===== src/rtl/lane_width_adapter.sv =====
// Multi-lane width adapter with a valid/ready handshake. Each input beat is
// converted lane by lane when it is pushed. The converted data and its
// per-lane loss mask are stored together in a small FIFO. A saturating
// counter counts the accepted beats that had at least one lossy lane.

// One lane: resize IN_W -> OUT_W and flag dropped significant bits.
module lane_width_adapter_lane #(
    parameter int IN_W  = 8,
    parameter int OUT_W = 4,
    parameter int MODE  = 0
) (
    input  logic [IN_W-1:0]  din,
    output logic [OUT_W-1:0] dout,
    output logic             lossy
);

    generate
        if (OUT_W == IN_W) begin : g_copy
            // Identical widths: pass straight through, nothing can be lost.
            always_comb begin
                dout  = din;
                lossy = 1'b0;
            end
        end else if (OUT_W < IN_W) begin : g_trunc
            logic ref_bit;
            // Truncate. The dropped bits are lossless only if every one of
            // them equals the bit the chosen mode would extend with.
            always_comb begin
                ref_bit = 1'b0;
                if (MODE == 1)
                    ref_bit = din[OUT_W-1];
                else if (MODE == 2)
                    ref_bit = din[0];
                dout  = din[OUT_W-1:0];
                lossy = (din[IN_W-1:OUT_W] != {(IN_W-OUT_W){ref_bit}});
            end
        end else begin : g_extend
            logic ext_bit;
            // Widen. The fill bit depends on the mode. Widening is never lossy.
            always_comb begin
                ext_bit = 1'b0;
                if (MODE == 1)
                    ext_bit = din[IN_W-1];
                else if (MODE == 2)
                    ext_bit = din[0];
                dout  = {{(OUT_W-IN_W){ext_bit}}, din};
                lossy = 1'b0;
            end
        end
    endgenerate

endmodule

// Top: per-lane converters, the entry FIFO, and the loss counter.
module lane_width_adapter #(
    parameter int CH    = 4,
    parameter int IN_W  = 8,
    parameter int OUT_W = 4,
    parameter int MODE  = 0,
    parameter int DEPTH = 4,
    parameter int CNT_W = 8
) (
    input  logic                           clk,
    input  logic                           rst_n,
    input  logic                           in_valid,
    output logic                           in_ready,
    input  logic [CH-1:0][IN_W-1:0]        in_data,
    output logic                           out_valid,
    input  logic                           out_ready,
    output logic [CH-1:0][OUT_W-1:0]       out_data,
    output logic [CH-1:0]                  out_lossy,
    input  logic                           loss_clr,
    output logic [CNT_W-1:0]               loss_cnt,
    output logic [$clog2(DEPTH):0]         level
);

    localparam int AW = $clog2(DEPTH);
    localparam logic [AW:0] FULL = (AW+1)'(DEPTH);

    typedef struct packed {
        logic [CH-1:0][OUT_W-1:0] data;
        logic [CH-1:0]            lossy;
    } entry_t;

    entry_t              conv;
    entry_t              mem [DEPTH];
    entry_t              last;
    entry_t              head;
    logic [AW-1:0]       wr_ptr;
    logic [AW-1:0]       rd_ptr;
    logic                push;
    logic                pop;

    genvar gi;
    generate
        for (gi = 0; gi < CH; gi++) begin : g_lane
            lane_width_adapter_lane #(
                .IN_W  (IN_W),
                .OUT_W (OUT_W),
                .MODE  (MODE)
            ) u_lane (
                .din   (in_data[gi]),
                .dout  (conv.data[gi]),
                .lossy (conv.lossy[gi])
            );
        end
    endgenerate

    // The handshake depends only on the stored occupancy. This keeps
    // in_valid off every combinational path to the outputs.
    always_comb begin
        in_ready  = (level != FULL);
        out_valid = (level != '0);
        push      = in_valid & in_ready;
        pop       = out_valid & out_ready;
    end

    // Entry storage. It is not reset because the level register decides
    // which entries are valid.
    always_ff @(posedge clk) begin
        if (push)
            mem[wr_ptr] <= conv;
    end

    // Pointers and occupancy. Reset empties the FIFO at once.
    always_ff @(posedge clk or negedge rst_n) begin
        if (!rst_n) begin
            wr_ptr <= '0;
            rd_ptr <= '0;
            level  <= '0;
        end else begin
            if (push)
                wr_ptr <= wr_ptr + 1'b1;
            if (pop)
                rd_ptr <= rd_ptr + 1'b1;
            case ({push, pop})
                2'b10:   level <= level + 1'b1;
                2'b01:   level <= level - 1'b1;
                default: level <= level;
            endcase
        end
    end

    // Remember the entry just popped so the outputs hold it while empty.
    always_ff @(posedge clk or negedge rst_n) begin
        if (!rst_n)
            last <= '0;
        else if (pop)
            last <= mem[rd_ptr];
    end

    // Show the head entry while the FIFO holds data, else the last one popped.
    always_comb begin
        head      = out_valid ? mem[rd_ptr] : last;
        out_data  = head.data;
        out_lossy = head.lossy;
    end

    // Saturating count of accepted beats with any lossy lane. Clear wins.
    always_ff @(posedge clk or negedge rst_n) begin
        if (!rst_n)
            loss_cnt <= '0;
        else if (loss_clr)
            loss_cnt <= '0;
        else if (push && (|conv.lossy) && (loss_cnt != {CNT_W{1'b1}}))
            loss_cnt <= loss_cnt + 1'b1;
    end

endmodule


===== config.mk =====
export PLATFORM = asap7
export DESIGN_NAME = lane_width_adapter
export DESIGN_NICKNAME = d
export VERILOG_FILES = /design/src/rtl/lane_width_adapter.sv
export SDC_FILE = /design/constraint.sdc
export NUM_CORES = 1
export LEC_CHECK = 0
export ABC_AREA = 1
export BUFFER_PORTS_ARGS = -buffer_cell BUFx2_ASAP7_75t_R
export CORE_ASPECT_RATIO = 1.25
export CORE_MARGIN = 3
export CORE_UTILIZATION = 60
export CORNER = BC
export CTS_BUF_LIST = BUFx4_ASAP7_75t_R
export CTS_CLUSTER_SIZE = 14
export DETAILED_ROUTE_END_ITERATION = 16
export PLACE_DENSITY_LB_ADDON = 0.08
export SYNTH_ARGS = -nofsm -noshare
export SYNTH_HDL_FRONTEND = slang
export SYNTH_SLANG_ARGS = --single-unit

===== constraint.sdc =====
# times in ps, capacitances in fF
create_clock -name clk -period 439 [get_ports clk]
set_input_delay 43.9 -clock clk [delete_from_list [all_inputs] [get_ports clk]]
set_output_delay 43.9 -clock clk [all_outputs]
set_load 1 [all_outputs]

==> results of run 1 <==
-- flip-flops by register name, summed over array words and instances, names as in the netlist --
signal and count:
last 20, level 3, loss_cnt 8, mem 80
rd_ptr 2, wr_ptr 2
-- worst max path at each step --
stage	from	endpoint	slack (ps)	depth (start not counted)
detailed placement	rd_ptr[1]	out_data[11]	159	7
global placement	rd_ptr[1]	out_data[11]	162	7
CTS	rd_ptr[1]	out_data[11]	101	7
global route	rd_ptr[1]	out_data[7]	85	7
floorplan	rd_ptr[1]	out_data[5]	235	7
finish	rd_ptr[1]	out_data[11]	100	7
-- where the power goes --
| group | leakage [nW] | internal [W] | switching [W] |
|---|---|---|---|
| clock network | 2.03 | 0.000115 | 0.000155 |
| registers | 16.4 | 0.000710 | 0.0000635 |
| logic | 29.1 | 0.000571 | 0.000630 |
-- per-stage QoR --
stage	hold WS (ps)	setup WS [ps]	total power, W
after floorplan	27.0	235	0.00181
after global placement	43.7	162	0.00198
after detailed placement	44.4	159	0.00199
after CTS	5.12	101	0.00226
after global routing	4.06	85.3	0.00233
final	6.97	99.6	0.00224
-- area by class of cell --
class                           count  area [um^2]
Tap cell                           96         2.80
Multi-Input combinational cell    430         40.3
Clock buffer                       19         1.94
Clock inverter                     13        0.904
Inverter                          141         6.23
Timing Repair Buffer               73         5.38
Sequential cell                   115         36.6
Fill cell                         792         42.9
Tie cell                           35         1.53
-- synth_stat cells --
cell type      n
NAND2x1       45
NOR2x1       139
OA21x2         3
AND3x1         1
INVx1        139
INVx4          1
AOI211x1       1
DFFASRHQNx1   35
AND2x4         1
OR3x1          1
NOR2x2         1
BUFx3          2
NAND2x2        7
AND2x2         3
DFFHQNx1      80
XOR2x2        10
TIEHIx1        1
OAI21x1        4
NAND3x1        5
AO21x1       162
AO21x2        39
BUFx6f         8
INVx2          1
BUFx2         27
OR2x2          1
AOI21x1        6
OA22x2         1
-- cells by family after synthesis --
family | after synthesis
AO/OA/AOI/OAI | 216
XOR/XNOR | 10
buffers and inverters | 178
flip-flops | 115
other | 1
AND/OR/NAND/NOR | 204
-- routing by layer --
| metal | global-route usage (%) | up-vias |
|---|---|---|
| M2 | 11.4 | 3070 |
| M6 | 0 | 0 |
| M5 | 2.50 | 0 |
| M7 | 0 | - |
| M4 | 2.10 | 74 |
| M3 | 13.6 | 243 |
| M1 | - | 2372 |
-- worst register-to-register path, stage by stage, from the launching register on --
cell	delay (ps)
DFFASRHQNx1	50
NAND2x2	14
OAI21x1	34
NOR2x2	24
NAND2x2	55
NOR2x1	46
AO21x1	20
==> run metrics, run 1 <==
first-pass iteration count of the detailed router 4; H-Tree Depth 4; chip height 19.4 um; Slew HR 36.5%; Final Setup Violations 0; post-synthesis register bit count 115; Num CTS Buffers 17; post-synth top area share 27.0%; Critical R2R Launch level[1]; Hold Startpoint loss_clr; skew final 3.22 ps; # hold bufs at CTS 0; maxcap violations 0; cts repair resizes 0; RSZ-0062 raised after global routing false; main area contributors after synthesis DFFHQNx1, AO21x1, DFFASRHQNx1; antenna cells 0; post-DP HPWL roughly 1200 um; GP Congestion 0.525; port bufs between 60 and 70; post-synthesis compound-gate area fraction between 20 and 25%; Avg Cell Area, Syn 0.119 um^2; Slew Limit Fails 0; synthesized instance count 724; main combinational cell family by area after synthesis compound AO/OA/AOI/OAI gates; largest net degree at the start of global routing 42; utilization after layout between 60% and 70%; Hold Crit Endpoint loss_cnt[3]; first-pass GRT wire length 2640 um; clock latency at the later pin of the worst-skew pair roughly 53 ps; Nets 850; M4 wire len 128 um; dpl cell area approximately 93 um^2; cell area after synthesis 86.5 um^2; crit path buf inv count 2; CTS max path bufs 2; Setup Fix Bufs, Post-CTS 0; non-filler cells, final 922; Sink Count 115; synth warn 1; Initial Utilization 62.4%; status complete, no violations; vias in the first global route 5,618; Top Ports 70; WL M2 555 um; crit-path cells INVx1 > AO21x1 > AO21x1 > NAND2x1 > NOR2x1 > AO21x1 > BUFx2; share of cells above drive strength 1 between 20% and 30%; drt wl/cell ~1.8 um; WP data arrival about 300 ps; slowest cell on the critical path INVx1; Worst Path Required 395 ps; reg-to-reg slack, setup 195 ps; cell accounting for the most synthesized area DFFHQNx1; CTS tree done; critical path peak fanout 40; CTS root buf BUFx4; simple-gate share of the synthesized area 21.7%; sequential area share after synthesis 42.3%; Finished Cell Area 95.7 um^2; adder-cell share of the synthesized area 0%; P per Cell Area 23,500 nW/um^2; vias 5,759; FF-to-FF End mem[3][12]; grt ovf 0; Max Clock Freq between 2000 and 3000 MHz; xor/xnor share of the synthesized area 1.85%; Fin. Hold Viols 0; Worst-Margin Slew 203 ps; top routing layer in use M5; Residual DRC 0; initial DRC count 91; Worst Hold Path Cells 2; Critical Path Source Type flip-flop; Synth cell types 27; reg2reg path depth 6; cell family with most CP delay buffers and inverters; ANT nets after route 0; Die W between 15 and 20 um; number of core rows 48; commonest non-fill, non-tap cell in the layout AO21x1; Die ar. about 330 um^2; gr usage total 6.14%; vias per std cell roughly 6.2; Worst setup EP type output pin; most used cell, CP AO21x1; DP Cell Count 890; crit share post-route 77.3%; most frequent cells in the layout AO21x1, INVx1, NOR2x1, DFFHQNx1, BUFx2; M3 wire length 871 um; largest stage delay on the critical path 76 ps; HP Class input pin to flip-flop; final setup TNS 0 ps; Final min period 339 ps; Lkg Pwr ~48 nW; CP Class flip-flop to output pin; Max IR drop VDD around 10000 uV; Syn-to-layout area delta 10.6%; WL final approximately 1600 um; clock-pin slew on the worst setup and hold paths 16 ps; core area 139 um^2
Power figures use the tool's default switching activity.
==> inputs of run 2 (changes only) <==
==> constraint.sdc (replaced) <==
# times in ps, capacitances in fF
create_clock -name clk -period 330 [get_ports clk]
set_input_delay 33 -clock clk [delete_from_list [all_inputs] [get_ports clk]]
set_output_delay 33 -clock clk [all_outputs]
set_load 1 [all_outputs]
==> run metrics, run 2 (same netlist as run 1, synthesis figures left out) <==
Lkg Pwr 48.0 nW (+0.87%); RSZ-0062 raised after global routing false; M4 wire len 129 um (+0.78%); Fin. Hold Viols 0 (unchanged); Worst-Margin Slew 157 ps (-46.2 ps); Biggest register mem; post-DP HPWL 1240 um (+5.3%); commonest non-fill, non-tap cell in the layout AO21x1; Residual DRC 0 (unchanged); critical path peak fanout 22 (-45%); drt wl/cell 1.79 um (+0.72%); DP Cell Count 892 (+0.22%); combinational power share 53.7% (+0.2 points); Critical Path Source Type flip-flop; crit share post-route slightly above 90%; grt ovf 0 (unchanged); clock latency at the later pin of the worst-skew pair 54 ps (about the same); CTS tree done; number of core rows 48 (unchanged); Max Clock Freq ~3300 MHz; ANT nets after route 0 (unchanged); most frequent cells in the layout AO21x1, INVx1, NOR2x1, DFFHQNx1, BUFx2; CTS root buf BUFx4; status complete, no violations; Slew HR 50.9% (+14 points); Final min period a little over 300 ps; Finished Cell Area 96.1 um^2 (+0.49%); cts repair resizes 0 (unchanged); vias per std cell 6.21 (-0.54%); dpl cell area 93.2 um^2 (+0.38%); Final Hold Slack 6.06 ps (-0.912 ps); largest net degree at the start of global routing 42 (unchanged); initial DRC count 158 (+74%); first-pass GRT wire length 2630 um (-0.57%); WP data arrival 273 ps (-22 ps); M3 wire length 864 um (-0.80%); Nets 854 (+0.47%); final setup TNS 0 ps (unchanged); Worst setup EP type output pin; first-pass iteration count of the detailed router 4 (unchanged); Clk network pwr share 12.0% (about the same); Syn-to-layout area delta 11.2%; clock-pin slew on the worst setup and hold paths 17 ps (about the same); Max IR drop VDD 12,800 uV (+31%); most used cell, CP AO21x1; largest stage delay on the critical path 44 ps (-33 ps); CTS max path bufs 2 (unchanged); vias 5,753 (-0.10%); Sink Count 115 (unchanged); core area 139 um^2 (unchanged); CP Class flip-flop to output pin; antenna cells 0 (unchanged); non-filler cells, final 926 (+0.43%); internal power 0.00187 W (+34%); Worst Path Required 297 ps (-98 ps); skew final 3.17 ps (-0.0419 ps); HP Class input pin to flip-flop; Final Setup Violations 0 (unchanged); maxcap violations 0 (unchanged); share of cells above drive strength 1 21.2% (+0.26 points); switching share of total power 37.8% (about the same); Top Ports 70 (unchanged); WL final 1660 um (+1.2%); utilization after layout 69.4% (+0.34 points); Num CTS Buffers 17 (unchanged); Die W 16.7 um (unchanged); crit-path cells INVx1 > BUFx6f > AO21x1 > AO21x1 > NAND2x1 > NOR2x1 > AO21x1 > BUFx2; WL M2 578 um (+4.1%); Slew Limit Fails 0 (unchanged); Initial Utilization 62.4% (unchanged); GP Congestion 0.539 (+2.6%); gr usage total 6.18% (+0.043 points); max reg flops 80 (unchanged); slowest cell on the critical path DFFASRHQNx1; vias in the first global route 5,491 (-2.3%); Largest regs mem x80, last x20, loss_cnt x8; Switch Pwr 0.00113 W (+33%); Sequential Power Share 34.3% (about the same); port bufs 69 (unchanged); H-Tree Depth 4 (unchanged); chip height 19.4 um (unchanged); Die ar. 325 um^2 (unchanged); P per Cell Area 31,200 nW/um^2 (+33%)
==> run 2: cell types whose count changed in the layout (fill, tap and decap cells not counted) <==
| cell | delta |
|---|---|
| BUFx6f | +3 |
| BUFx2 | +2 |
| INVx2 | -2 |
| INVx3 | +2 |
| BUFx3 | -1 |
| INVx1 | +1 |
| INVx5 | -1 |
==> run 2: power by group through the flow <==
stage / Clock (W) / Combinational (W) / Sequential [W]
finish: 0.000360 / 0.00161 / 0.00103
global route: 0.000378 / 0.00170 / 0.00104
CTS: 0.000362 / 0.00163 / 0.00103
detailed placement: 0 / 0.00162 / 0.00105
global placement: 0 / 0.00160 / 0.00105
floorplan: 0 / 0.00137 / 0.00104
==> run 2: final timing paths <==
kind,startpoint,endpoint,slack (ps),depth (start not counted)
worst max-delay path,rd_ptr[1],out_data[12],24,8
worst min-delay path,loss_clr,loss_cnt[2],6,3
max in group asynchronous,rst_n,last[14],291,2
min in group asynchronous,rst_n,last[1],8,2
worst max register to register,level[1],mem[1][14],87,6
worst min register to register,loss_cnt[7],loss_cnt[7],44,1
==> run 2: layout make-up <==
type                       count  area (um^2)
clock buffer                  19         1.94
multi-input combinational    430         40.3
timing repair buffer          77         5.88
tap                           96         2.80
clock inverter                13        0.875
sequential                   115         36.6
fill                         799         42.4
inverter                     141         6.23
tie                           35         1.53
==> run 2: repair_timing <==
item	CTS	global route
endpoints found under the setup margin	0	0
hold buffers	1	1
endpoints found under the hold margin	4	3
setup buffers	0	0
==> run 2: stage by stage <==
step           worst slack [ps]  total power, W
3_5_place_dp               85.3         0.00267
2_1_floorplan               137         0.00241
4_1_cts                    26.3         0.00302
5_1_grt                    11.8         0.00311
6_report                   24.0         0.00300
3_3_place_gp               86.9         0.00265
==> run 2: routing by layer <==
metal | share of wire, % | vias to the layer above | global-route usage (%)
M1 | - | 2380 | -
M2 | 35 | 3072 | 11.7
M3 | 52 | 233 | 13.1
M4 | 7.8 | 68 | 2.47
M5 | 5.4 | 0 | 2.68
M6 | 0 | 0 | 0
M7 | 0 | - | 0
==> run 2: critical path, delay by kind of cell (launching register included) <==
family	cells	cell delay, ps
buffers and inverters	3	90
AOI/OAI and AO/OA	3	53
and+or+nand+nor	2	24
DFF	1	44
==> inputs of run 3 (changes only) <==
--- a/config.mk
+++ b/config.mk
@@ -17,4 +17,6 @@
 export PLACE_DENSITY_LB_ADDON = 0.08
 export SYNTH_ARGS = -nofsm -noshare
 export SYNTH_HDL_FRONTEND = slang
+export SYNTH_HIERARCHICAL = 1
+export SYNTH_MINIMUM_KEEP_SIZE = 0
 export SYNTH_SLANG_ARGS = --single-unit
==> run metrics, run 3 <==
status complete, no violations; port bufs 69 (unchanged); max reg flops 80 (unchanged); CP Class flip-flop to output pin; GP Congestion 0.535 (-0.67%); largest stage delay on the critical path 50 ps (+6 ps); WP data arrival 268 ps (-5 ps); M4 wire len 137 um (+6.2%); drt wl/cell 1.76 um (-1.9%); grt ovf 0 (unchanged); Setup Fix Bufs, Post-CTS 0 (unchanged); most frequent cells after synthesis INVx1, AO21x1, NOR2x1, DFFHQNx1, NAND2x1; slowest cell on the critical path DFFASRHQNx1; H-Tree Depth 4 (unchanged); Max IR drop VDD 10,800 uV (-16%); Biggest register mem; initial DRC count 171 (+8.2%); Fin. Hold Viols 0 (unchanged); vias in the first global route 5,513 (+0.40%); Worst Hold Path Cells 3 (unchanged); cell area after synthesis 89.1 um^2 (+3.1%); Sequential Power Share 34.4% (about the same); Clk network pwr share 11.6% (-0.4 points); share of cells above drive strength 1 18.5% (-2.8 points); Worst Path Required 297 ps (about the same); Sequential Area 36.6 um^2 (unchanged); cts repair resizes 0 (unchanged); Top Ports 70 (unchanged); chip height 19.6 um (+1.1%); Die W 16.9 um (+0.99%); reg-to-reg slack, setup 84 ps (-4 ps); RSZ-0062 raised after global routing false; Worst setup EP type output pin; post-DP HPWL 1240 um (+0.28%); Final Setup Violations 0 (unchanged); combinational power share 54.1% (+0.4 points); antenna cells 0 (unchanged); Max Clock Freq 3320 MHz (+1.6%); Nets 864 (+1.2%); first-pass GRT wire length 2670 um (+1.7%); Switch Pwr 0.00123 W (+8.6%); Critical R2R Launch level[2]; Slew Limit Fails 0 (unchanged); synth warn 36 (+35); sequential area share after synthesis 41.1% (-1.3 points); reg2reg path depth 7 (+1); main area contributors after synthesis DFFHQNx1, DFFASRHQNx1, AO21x1; Critical Path Source Type flip-flop; final setup TNS 0 ps (unchanged); Avg Cell Area, Syn 0.121 um^2 (+1.6%); number of core rows 49 (+2.1%); vias 5,819 (+1.1%); skew final 3.38 ps (+0.201 ps); ANT nets after route 0 (unchanged); Final min period 301 ps (-4.71 ps); M3 wire length 870 um (+0.69%); FF-to-FF End mem[2][4]; Hold Startpoint in_data[25]; Pwr Total 0.00303 W (+0.93%); switching share of total power 40.6% (+2.9 points); Synth cell types 21 (-22%); post-synth top area share 26.2% (-0.81 points); Synth Flop Type DFFHQNx1; clock latency at the later pin of the worst-skew pair 53 ps (about the same); Sink Count 115 (unchanged); gr usage total 6.09% (-0.091 points); critical path peak fanout 42 (+91%); crit path buf inv count 3 (unchanged); core area 144 um^2 (+3.6%); crit-path cells NAND2x2 > INVx1 > NAND2x1 > BUFx3 > NOR2x1 > AOI21x1 > BUFx2; internal power 0.00180 W (-3.7%); Largest regs mem x80, last x20, loss_cnt x8; cell family with most CP delay buffers and inverters; WL final 1650 um (-0.66%); Slew HR 51.2% (+0.29 points); Hold Crit Endpoint mem[2][17]; CTS tree done; Post-synth ARST share 30.4% (unchanged); Syn-to-layout area delta 10.8%; Num CTS Buffers 17 (unchanged); crit share post-route 91.3% (-1.4 points); CTS max path bufs 2 (unchanged); most frequent cells in the layout INVx1, AO21x1, NOR2x1, BUFx2, DFFHQNx1; fillers 798 (-0.13%); Worst-Margin Slew 156 ps (-0.929 ps); first-pass iteration count of the detailed router 2 (-2); post-synthesis register bit count 115 (unchanged); commonest non-fill, non-tap cell in the layout INVx1; Initial Utilization 62.1% (-0.32 points); utilization after layout 68.8% (-0.61 points); Residual DRC 0 (unchanged); most frequent cell after synthesis INVx1; WL M2 589 um (+1.9%); clock-pin slew on the worst setup and hold paths 15 ps (-2 ps); HP Class input pin to flip-flop; Lkg Pwr 48.8 nW (+1.8%); # hold bufs at CTS 14 (+13); vias per std cell 6.20 (-0.15%); CTS root buf BUFx4; maxcap violations 0 (unchanged); cell accounting for the most synthesized area DFFHQNx1; Final Hold Slack 1.89 ps (-4.17 ps); synthesized instance count 735 (+1.5%); P per Cell Area 30,600 nW/um^2 (-1.7%); Multi-input gate area 41.7 um^2 (+3.5%); largest net degree at the start of global routing 43 (+2.4%); Die ar. 332 um^2 (+2.1%)
[run 3: changes by cell type in the layout (fill, tap and decap cells not counted), moves of 8 or more]
| cell | delta |
|---|---|
| AO21x1 | -39 |
| NAND2x1 | +28 |
| NOR2x1 | -44 |
| OAI21x1 | +46 |
| NOR2x2 | +8 |
| AOI21x1 | +41 |
| AO21x2 | -39 |
| BUFx2 | +13 |
[run 3: area by class of cell]
cell class / count / area share [%]
timing repair buffer: 92 / 7.09
clock buffer: 18 / 1.86
tie: 35 / 1.55
tap: 98 / 2.89
inverter: 143 / 6.36
clock inverter: 14 / 0.930
multi-input combinational: 423 / 42.2
sequential: 115 / 37.1
[run 3: worst max-delay path by stage]
stage / slack, ps / endpoint / depth (start not counted) / from
5_1_grt: 22 / out_data[4] / 7 / level[0]
4_1_cts: 36 / out_data[8] / 7 / level[0]
6_report: 29 / out_data[4] / 7 / level[0]
3_5_place_dp: 90 / mem[2][11] / 7 / level[2]
2_1_floorplan: 147 / out_data[10] / 6 / level[0]
3_3_place_gp: 98 / mem[2][5] / 7 / level[2]
[run 3: layer usage]
layer  global-route usage [%]  vias up  part of all wire [%]
M6                          0        0                     0
M5                       1.48        0                   3.2
M7                          0        -                     0
M3                       13.2      227                    53
M1                          -     2394                     -
M4                       2.15       54                   8.3
M2                       12.5     3144                    36
[run 3: power groups by stage]
stage / logic, W / clock network [W] / registers, W
2_1_floorplan: 0.00138 / 0 / 0.00105
3_3_place_gp: 0.00162 / 0 / 0.00106
3_5_place_dp: 0.00164 / 0 / 0.00106
4_1_cts: 0.00165 / 0.000352 / 0.00104
5_1_grt: 0.00173 / 0.000369 / 0.00105
6_report: 0.00164 / 0.000350 / 0.00104
[run 3: worst register-to-register path: cells and delay by family (launching register included)]
family / cells / stage delay (ps)
buf+inv: 2 / 59
flops: 1 / 55
simple gates: 3 / 78
compound gates: 2 / 43
[run 3: cells by family (layout without fill, tap and decap cells)]
kind of cell           count (synthesis)  in the layout  synth area share [%]
AO/OA/AOI/OAI                        221            221                  24.9
buffers and inverters                196            267                  12.1
AND/OR/NAND/NOR                      194            194                  20.5
flip-flops                           115            115                  41.1
XOR/XNOR                               8              8                  1.44
other                                  1             35                0.0491
[run 3: stage by stage]
stage / area, um^2 / setup WS, ps / cells
finish: 98.7 / 28.7 / 938
global route: 98.7 / 21.5 / 938
CTS: 98.7 / 36.2 / 937
detailed placement: 94.9 / 90.4 / 891
global placement: 94.9 / 97.8 / 891
floorplan: 90.6 / 147 / 769
